===== src/rtl/fir_sym_mac_if.sv =====
// rtl/fir_sym_mac_if.sv - sample, coefficient and result signals of the symmetric FIR
interface fir_sym_mac_if #(
  parameter int DW   = 12,
  parameter int CW   = 12,
  parameter int NTAP = 32
) ();
  localparam int CAW = $clog2(NTAP / 2);

  logic                 en;
  logic                 f_s;
  logic signed [DW-1:0] din;
  logic                 cf_we;
  logic [CAW-1:0]       cf_addr;
  logic signed [CW-1:0] cf_wdata;
  logic signed [DW-1:0] dout;
  logic                 dout_valid;
  logic                 busy;
  logic                 overrun;

  modport master (output en, f_s, din, cf_we, cf_addr, cf_wdata,
                  input  dout, dout_valid, busy, overrun);
  modport slave  (input  en, f_s, din, cf_we, cf_addr, cf_wdata,
                  output dout, dout_valid, busy, overrun);
endinterface


===== src/rtl/fir_sym_mac.sv =====
// rtl/fir_sym_mac.sv - time-multiplexed symmetric FIR, one folded tap pair per clock
module fir_sym_mac #(
  parameter int DW     = 12,
  parameter int CW     = 12,
  parameter int NTAP   = 32,
  parameter int OSHIFT = 15,
  parameter int ACCW   = DW + CW + 1 + $clog2(NTAP / 2)
) (
  input logic          clk,
  input logic          rst,
  fir_sym_mac_if.slave bus
);
  localparam int HALF = NTAP / 2;
  localparam int AW   = $clog2(NTAP);
  localparam int CAW  = $clog2(HALF);
  localparam int PW   = DW + CW + 1;
  localparam int DW1  = DW + 1;
  localparam int ACW1 = ACCW + 1;
  localparam logic signed [ACCW:0] RBIAS = ACW1'(2 ** (OSHIFT - 1));
  localparam logic signed [ACCW:0] MAXV  = ACW1'(2 ** (DW - 1) - 1);
  localparam logic signed [ACCW:0] MINV  = ACW1'(-(2 ** (DW - 1)));

  typedef enum logic [1:0] {IDLE, MAC, ROUND, OUT} state_t;
  state_t state, state_nxt;

  logic                   pl0, pl1, start;
  logic signed [DW-1:0]   xbuf [NTAP];
  logic signed [CW-1:0]   coef [HALF];
  logic [AW-1:0]          wptr, rd_new, rd_old;
  logic [CAW-1:0]         idx;
  logic signed [ACCW-1:0] acc;
  logic signed [DW:0]     pre;
  logic signed [PW-1:0]   prod;
  logic signed [ACCW:0]   rsum, rsh;
  logic signed [DW-1:0]   dout_q, sat;
  logic                   dout_valid_q, overrun_q;

  assign start = pl0 & ~pl1 & bus.en;

  // pair i reads x[n-i] at wptr-1-i and its mirror x[n-(NTAP-1-i)] at wptr+i
  assign rd_new = wptr - AW'(1) - AW'(idx);
  assign rd_old = wptr + AW'(idx);
  assign pre    = DW1'(xbuf[rd_new]) + DW1'(xbuf[rd_old]);
  assign prod   = PW'(pre) * PW'(coef[idx]);
  assign rsum   = ACW1'(acc) + RBIAS;
  assign rsh    = rsum >>> OSHIFT;

  always_comb begin
    sat = rsh[DW-1:0];
    if (rsh > MAXV)
      sat = MAXV[DW-1:0];
    else if (rsh < MINV)
      sat = MINV[DW-1:0];
  end

  always_ff @(posedge clk) begin
    if (!rst)
      state <= IDLE;
    else
      state <= state_nxt;
  end

  always_comb begin
    state_nxt = state;
    case (state)
      IDLE:    if (start) state_nxt = MAC;
      MAC:     if (idx == CAW'(HALF - 1)) state_nxt = ROUND;
      ROUND:   state_nxt = OUT;
      OUT:     state_nxt = IDLE;
      default: state_nxt = IDLE;
    endcase
  end

  always_ff @(posedge clk) begin
    if (!rst) begin
      pl0          <= 1'b0;
      pl1          <= 1'b0;
      wptr         <= '0;
      idx          <= '0;
      acc          <= '0;
      dout_q       <= '0;
      dout_valid_q <= 1'b0;
      overrun_q    <= 1'b0;
      for (int k = 0; k < NTAP; k++) xbuf[k] <= '0;
      for (int k = 0; k < HALF; k++) coef[k] <= '0;
    end else begin
      pl0          <= bus.f_s;
      pl1          <= pl0;
      dout_valid_q <= 1'b0;
      if (start && state != IDLE)
        overrun_q <= 1'b1;
      case (state)
        IDLE: begin
          if (bus.cf_we)
            coef[bus.cf_addr] <= bus.cf_wdata;
          if (start) begin
            xbuf[wptr] <= bus.din;
            wptr       <= wptr + AW'(1);
            acc        <= '0;
            idx        <= '0;
          end
        end
        MAC: begin
          acc <= acc + ACCW'(prod);
          idx <= idx + CAW'(1);
        end
        // dout and its strobe land together so both are visible during OUT
        ROUND: begin
          dout_q       <= sat;
          dout_valid_q <= 1'b1;
        end
        default: ;
      endcase
    end
  end

  assign bus.dout       = dout_q;
  assign bus.dout_valid = dout_valid_q;
  assign bus.busy       = (state != IDLE);
  assign bus.overrun    = overrun_q;
endmodule


===== src/flat_wrapper.sv =====
// flat-port wrapper written by rule: the top's interface ports become plain ports
module fir_sym_mac_flat 
#(
  parameter int DW     = 12,
  parameter int CW     = 12,
  parameter int NTAP   = 32,
  parameter int OSHIFT = 15,
  parameter int ACCW   = DW + CW + 1 + $clog2(NTAP / 2)
)
  (clk, rst, bus_en, bus_f_s, bus_din, bus_cf_we, bus_cf_addr, bus_cf_wdata, bus_dout, bus_dout_valid, bus_busy, bus_overrun);
  fir_sym_mac_if #(.DW(DW), .CW(CW), .NTAP(NTAP)) bus_i ();
  input logic clk;
  input logic rst;
  input wire logic [$bits(bus_i.en)-1:0] bus_en;
  input wire logic [$bits(bus_i.f_s)-1:0] bus_f_s;
  input wire logic [$bits(bus_i.din)-1:0] bus_din;
  input wire logic [$bits(bus_i.cf_we)-1:0] bus_cf_we;
  input wire logic [$bits(bus_i.cf_addr)-1:0] bus_cf_addr;
  input wire logic [$bits(bus_i.cf_wdata)-1:0] bus_cf_wdata;
  output wire logic [$bits(bus_i.dout)-1:0] bus_dout;
  output wire logic [$bits(bus_i.dout_valid)-1:0] bus_dout_valid;
  output wire logic [$bits(bus_i.busy)-1:0] bus_busy;
  output wire logic [$bits(bus_i.overrun)-1:0] bus_overrun;
  assign bus_i.en = bus_en;
  assign bus_i.f_s = bus_f_s;
  assign bus_i.din = bus_din;
  assign bus_i.cf_we = bus_cf_we;
  assign bus_i.cf_addr = bus_cf_addr;
  assign bus_i.cf_wdata = bus_cf_wdata;
  assign bus_dout = bus_i.dout;
  assign bus_dout_valid = bus_i.dout_valid;
  assign bus_busy = bus_i.busy;
  assign bus_overrun = bus_i.overrun;
  fir_sym_mac #(.DW(DW), .CW(CW), .NTAP(NTAP), .OSHIFT(OSHIFT), .ACCW(ACCW)) u_core (.clk(clk), .rst(rst), .bus(bus_i));
endmodule

===== config.mk =====
export PLATFORM = asap7
export DESIGN_NAME = fir_sym_mac_flat
export DESIGN_NICKNAME = d
export VERILOG_FILES = /design/src/rtl/fir_sym_mac_if.sv /design/src/rtl/fir_sym_mac.sv /design/src/flat_wrapper.sv
export SDC_FILE = /design/constraint.sdc
export NUM_CORES = 2
export LEC_CHECK = 0
export ABC_AREA = 1
export BUFFER_PORTS_ARGS = -buffer_cell BUFx2_ASAP7_75t_R
export CAP_MARGIN = 20
export CELL_PAD_IN_SITES_DETAIL_PLACEMENT = 0
export CELL_PAD_IN_SITES_GLOBAL_PLACEMENT = 1
export CORE_UTILIZATION = 51
export CORNER = TC
export CTS_BUF_LIST = BUFx2_ASAP7_75t_R
export CTS_CLUSTER_DIAMETER = 10
export DETAILED_ROUTE_END_ITERATION = 10
export PLACE_DENSITY = 0.81
export SYNTH_ARGS = -nofsm -noshare
export SYNTH_HDL_FRONTEND = slang
export SYNTH_SLANG_ARGS = --single-unit

===== constraint.sdc =====
# times in ps, capacitances in fF
create_clock -name clk -period 1965 [get_ports clk]
set_clock_uncertainty 5 [all_clocks]
set_input_delay 294.75 -clock clk [delete_from_list [all_inputs] [get_ports clk]]
set_output_delay 294.75 -clock clk [all_outputs]
set_load 1 [all_outputs]

After elaboration in Yosys (flattened, before gate mapping)
Memory sizes are Yosys's and may differ from the RTL's. A register that Yosys moved wholly into a read port is not among the register bits.
Index checks and enable logic that the tools add are counted.

storage, ports and cells
  bits in registers = 56
  latch bits = 0
  bits in writable memories = 576
  ROM bits = 0
  input port bits = 33
  output and inout bits = 15
  logic and storage cells = 67
  memories = 2

memory list
  memory       depth  bits a word  rd ports  clocked after Yosys merged registers in  write ports  RTL line           source
  u_core.xbuf  32     12           2         0                                        32           fir_sym_mac.sv:27  logic signed [DW-1:0] xbuf [NTAP];
  u_core.coef  16     12           1         1                                        16           fir_sym_mac.sv:28  logic signed [CW-1:0] coef [HALF];

operators by class
  add/subtract/negate cells = 8
  multiply operators = 1
  divide/modulo/power cells = 0
  magnitude comparators = 2
  equal/unequal tests = 6
  shift-type cells = 0
  mux-type cells = 27
  bitwise logic cells = 3
  reduce and logical (&&, ||, !) cells = 9

operator list
  kind                    count
  $pmux 29 s2             1
  $mux 12                 4
  $add 29x16->30 const B  1
  $add 29x25->29          1
  $mux 29                 1
  $mul 13x12->25          1
  $reduce_or 12->1        2
  $mux 4                  4
  $gt 15x12->1 const B    1
  $lt 15x12->1 const B    1
  $add 12x12->13          1
  $mux 1                  12
  $pmux 2 s4              1
  $pmux 4 s2              1
  $reduce_and 2->1        3
  $add 5x1->5 const B     1
  $add 5x4->5             1
  $mux 5                  1
  $sub 5x1->5 const B     1
  $sub 5x4->5             1
  $add 4x1->4 const B     1
  $eq 2x2->1 const B      2
  $eq 4x4->1 const B      1
  $mux 2                  2
  7 further kinds         10

Logic depth before layout (Yosys ltp)
  word-level depth = 9
  mapped depth = 60
  gate-level depth less buffers = 56

Worst setup path after synthesis
Ideal clock, no wire load.

  path type = flip-flop to flip-flop
  start point = register u_core.idx[1]
  end point = register u_core.acc[27]
  setup time = 17.9 ps
  data arrival time = 1653.0 ps
  data required time = 1942.1 ps
  slack = 289.0 ps
  stages on the path, launching flop included = 54
  buffers on the path = 6
  clock period less this slack = 1676.0 ps
  path through = DFFHQNx1 INVx1 FAx1 BUFx2 INVx1 BUFx2 BUFx2 BUFx2 BUFx2 AO21x1 AO21x1 AO21x1 AO21x1 AO21x1 AND2x2 NOR2x1 NOR2x1 AND2x2 [... 18 more ...] AND2x2 OR3x1 AND2x2 NAND2x1 INVx1 AOI21x1 INVx1 AOI21x1 NOR2x1 AO21x1 AND2x2 AO21x1 AND2x2 AO21x1 AO21x1 AOI21x1 OA21x2 OA21x2

on the way
  longest elaborated chain between the ends = 6
  elaborated cells on any way between the ends = 7
  classes of those cells = add/sub (4); mul (1); mux (1); memory (1)

RTL lines
  element                                            RTL line                              source
  start, declared                                    fir_sym_mac.sv:30                     logic [CAW-1:0] idx;
  start signal, assigned                             fir_sym_mac.sv:105                    idx <= idx + CAW'(1);
  $sub 5x4->5 / $add 5x4->5 (equally long branches)  fir_sym_mac.sv:41, fir_sym_mac.sv:42
  $mem_v2 32x12 (*)                                  n/a
  $add 12x12->13 (*)                                 fir_sym_mac.sv:43                     assign pre = DW1'(xbuf[rd_new]) + DW1'(xbuf[rd_old]);
  $mul 13x12->25 (*)                                 fir_sym_mac.sv:44                     assign prod = PW'(pre) * PW'(coef[idx]);
  $add 29x25->29 (*)                                 fir_sym_mac.sv:104                    acc <= acc + ACCW'(prod);
  $pmux 29 s2 (*)                                    fir_sym_mac.sv:92                     case (state)
  end signal, assigned                               fir_sym_mac.sv:104
  end, declared                                      fir_sym_mac.sv:31                     logic signed [ACCW-1:0] acc;

Every way passes the cells marked *; elsewhere a longest branch is shown, timed or not.
A chain may end at the register's enable or synchronous reset.

Worst setup path in the final report
  start point = register u_core.wptr[0]
  end point = register u_core.acc[27]

on the way
  longest elaborated chain between the ends = 7
  elaborated cells on any way between the ends = 8
  classes of those cells = add/sub (5); mul (1); mux (1); memory (1)

RTL lines
  element                 RTL line            source
  start, declared         fir_sym_mac.sv:29   logic [AW-1:0] wptr, rd_new, rd_old;
  start signal, assigned  fir_sym_mac.sv:98   wptr <= wptr + AW'(1);
  $sub 5x1->5             fir_sym_mac.sv:41   assign rd_new = wptr - AW'(1) - AW'(idx);
  $sub 5x4->5             fir_sym_mac.sv:41
  $mem_v2 32x12 (*)       n/a
  $add 12x12->13 (*)      fir_sym_mac.sv:43
  $mul 13x12->25 (*)      fir_sym_mac.sv:44
  $add 29x25->29 (*)      fir_sym_mac.sv:104
  $pmux 29 s2 (*)         fir_sym_mac.sv:92

Marked as above.

==> impl_metrics.toml <==
[status]
status = "finished, violations left"
violations = "max-slew violations"

[sta]
fmax_ghz = 0.541
timing_hold_violations_final = 0
setup-tns-final_ps = 0
finalCritPeriodShare_pct = 94.0
relSlewSlack_pct = -45.7
worst_pin_slew_ps = 466
period_minus_slack_ps = 1848
rsz0062_at_grt = "false"
finalSetupViolations = 0
setup_ws_ps = 117
finalMaxSlewViolations = 102

[drt]
wirelength_microns = 15600
firstDrtPassIters = 4
ant_nets = 0
dr_wl_m3_microns = 7540
routed_via_density = 8.68
wl_m2_microns = 5740
drc = 0
first_iter_violations = 1226
m4_length_microns = 2030
wl_per_cell_microns = 2.89
via_count = 46900

[critical_path]
critical_path_arrival_ps = 1962
crit_path_top_delay_cell = "FAx1"
r2r_slack_ps = 117
crit_end = "u_core.acc[27]"
end_kind = "register"
cp-start-kind = "register"
worst_ep_required_time_ps = 2079
critPathLaunch = "u_core.wptr[0]"
r2r_cells = 56
reg2reg_from = "u_core.wptr[0]"
critical_path_class = "reg2reg"
crit_fanout = 40
rr_endpoint = "u_core.acc[27]"
slowest_delay_ps = 86

[clock_tree]
cts_sinks = 636
cts_root_buf = "BUFx2"
ctsResizeCount = 0
htree_levels = 3
cts_tree = "built"
cts_hold_buf = 0
cts_setup_buffers = 0
clk_pin_slew_worst_paths_ps = 28
numCtsBuffers = 113
clk_latency_ps = 140
ctsLongestPathBuffers = 3

[place]
portBuffers = 47
gp_congestion = 0.591
dp_hpwl_microns = 9220
post-place-ws_ps = 135

[floorplanning]
die_w_microns = 36.5
rows = 127
core-area_sq_mm = 0.00118
ios = 48
fp.dieH_microns = 36.5
initial_utilization_pct = 51.4
fp.dieArea_sq_mm = 0.00133

[yosys]
synthArstFlopShare_pct = 0
ys_seq_area_share_pct = 30.5
synthDistinctLibCells = 40
synth.avg_cell_area_sq_um = 0.115
synth_seq_cells = 636
ys_top_cells_by_area = "DFFHQNx1, AO32x1, AO21x1"
syn_nets = 5454
synthTopCellsByCount = "INVx1, AO21x1, DFFHQNx1, AO32x1, BUFx2"
yosysTopAreaCell = "DFFHQNx1"
synthCells = 5261
synth_ff_type = "DFFHQNx1"
yosysMostFrequentCell = "INVx1"
yosys.area.top_type_share_pct = 30.5
ys_warn_count = 1
synthesis.area_sq_um = 607

[power_and_ir_drop]
p_leak_nw = 558
ir_drop_mv = 1.15
powerDensity_mw_per_mm2 = 2050

[grt]
grt_max_degree = 159
grt_pass1_wl_microns = 23100
grt_pass1_vias = 40700
grt_usage_pct = 13.6
overflow = 0

[cells_and_area]
n_antenna_cell = 0
drive_above_1_share_pct = 18.4
regArea_sq_um = 185
finalNetCount = 5197
fillers = 6545
multi_input_area_sq_um = 345
area_delta_synth_final_pct = -0.341

[job]
max-cap-violations = 0

[worst_hold_path]
hp-class = "reg2reg"
[power by group]
part	switching [mW]	leakage (nW)	internal [mW]	total, mW
clock	0.147	13.2	0.0903	0.237
combinational	0.353	406	0.251	0.604
sequential	0.00705	139	0.392	0.400
[logic make-up after synthesis]
family | Yosys count | share of synthesized area [%]
compound gates | 2086 | 36.0
xor+xnor | 121 | 3.20
buf+inv | 1428 | 12.7
simple gates | 822 | 12.0
flops | 636 | 30.5
fa+ha+maj | 168 | 5.55
[registers in the layout, summed over array words and instances, names as in the netlist, named ones only]
name,cells
u_core.pl0,1
u_core.coef,192
u_core.state,2
u_core.bus.dout_valid,1
u_core.bus.dout,12
u_core.idx,4
u_core.acc,29
u_core.wptr,5
u_core.pl1,1
u_core.xbuf,384
u_core.bus.overrun,1
[stage by stage]
step | total power, mW | instances | hold slack, ps | area, sq um | utilization [%]
4_1_cts | 1.24 | 5398 | 44.9 | 605 | 51.2
6_report | 1.24 | 5399 | 45.3 | 605 | 51.2
5_1_grt | 1.28 | 5399 | 48.1 | 605 | 51.2
3_5_place_dp | 1.01 | 5206 | 49.9 | 591 | 50.0
3_3_place_gp | 1.01 | 5206 | 49.0 | 591 | 50.0
2_1_floorplan | 0.965 | 5261 | 48.2 | 607 | -
[cell usage in the layout, fill, tap and decap left out, types with 3 or more instances in the layout]
cell type and count:
NAND2x2 6, DFFHQNx1 635, INVx1 946, NAND3x1 5, AOI221x1 11, OA211x2 11
OAI21x1 155, AOI21x1 259, AO21x1 747, AND3x1 87, AO32x1 574, FAx1 160
OR3x1 83, NAND2x1 230, XOR2x2 104, INVx3 9, BUFx3 37, INVx2 13
MAJx2 8, NOR2x1 224, AO221x1 3, BUFx10 6, OA21x2 305, AND2x2 170
OR2x2 10, XNOR2x2 16, INVx4 3, OAI22x1 5, AO22x1 12, NOR3x1 4
BUFx6f 9, BUFx2 221
[area by class of cell]
cell class | instances | share of cell area, %
Tap cell | 318 | 1.53
Multi-Input combinational cell | 3197 | 57.0
Timing Repair Buffer | 100 | 1.59
Clock buffer | 174 | 2.10
Sequential cell | 636 | 30.6
Inverter | 956 | 6.96
Clock inverter | 18 | 0.212
[worst max-delay path: cells and delay by family, from the launching register on]
kind	cells	cell delay (ps)
xor gates and xnor gates	1	41
buffers and inverters	10	313
AOI/OAI and AO/OA	19	433
adders and majority gates	8	534
DFF	1	82
and+or+nand+nor	18	393
[routing by layer]
layer | part of all wire (%) | track usage [%] | up-vias
M6 | 0.019 | 0 | 0
M4 | 13 | 3.84 | 279
M7 | 0 | 0 | -
M1 | - | - | 17100
M2 | 37 | 33.0 | 26300
M3 | 48 | 27.5 | 3211
M5 | 1.8 | 2.01 | 6
[worst min path at each step]
stage,startpoint,to,slack [ps],depth (start not counted)
3_5_place_dp,u_core.pl0,u_core.pl1,50,1
2_1_floorplan,u_core.pl0,u_core.pl1,48,1
6_report,u_core.pl0,u_core.pl1,45,1
3_3_place_gp,u_core.pl0,u_core.pl1,49,1
4_1_cts,u_core.pl0,u_core.pl1,45,1
5_1_grt,u_core.pl0,u_core.pl1,48,1
Power figures use the tool's default switching activity.
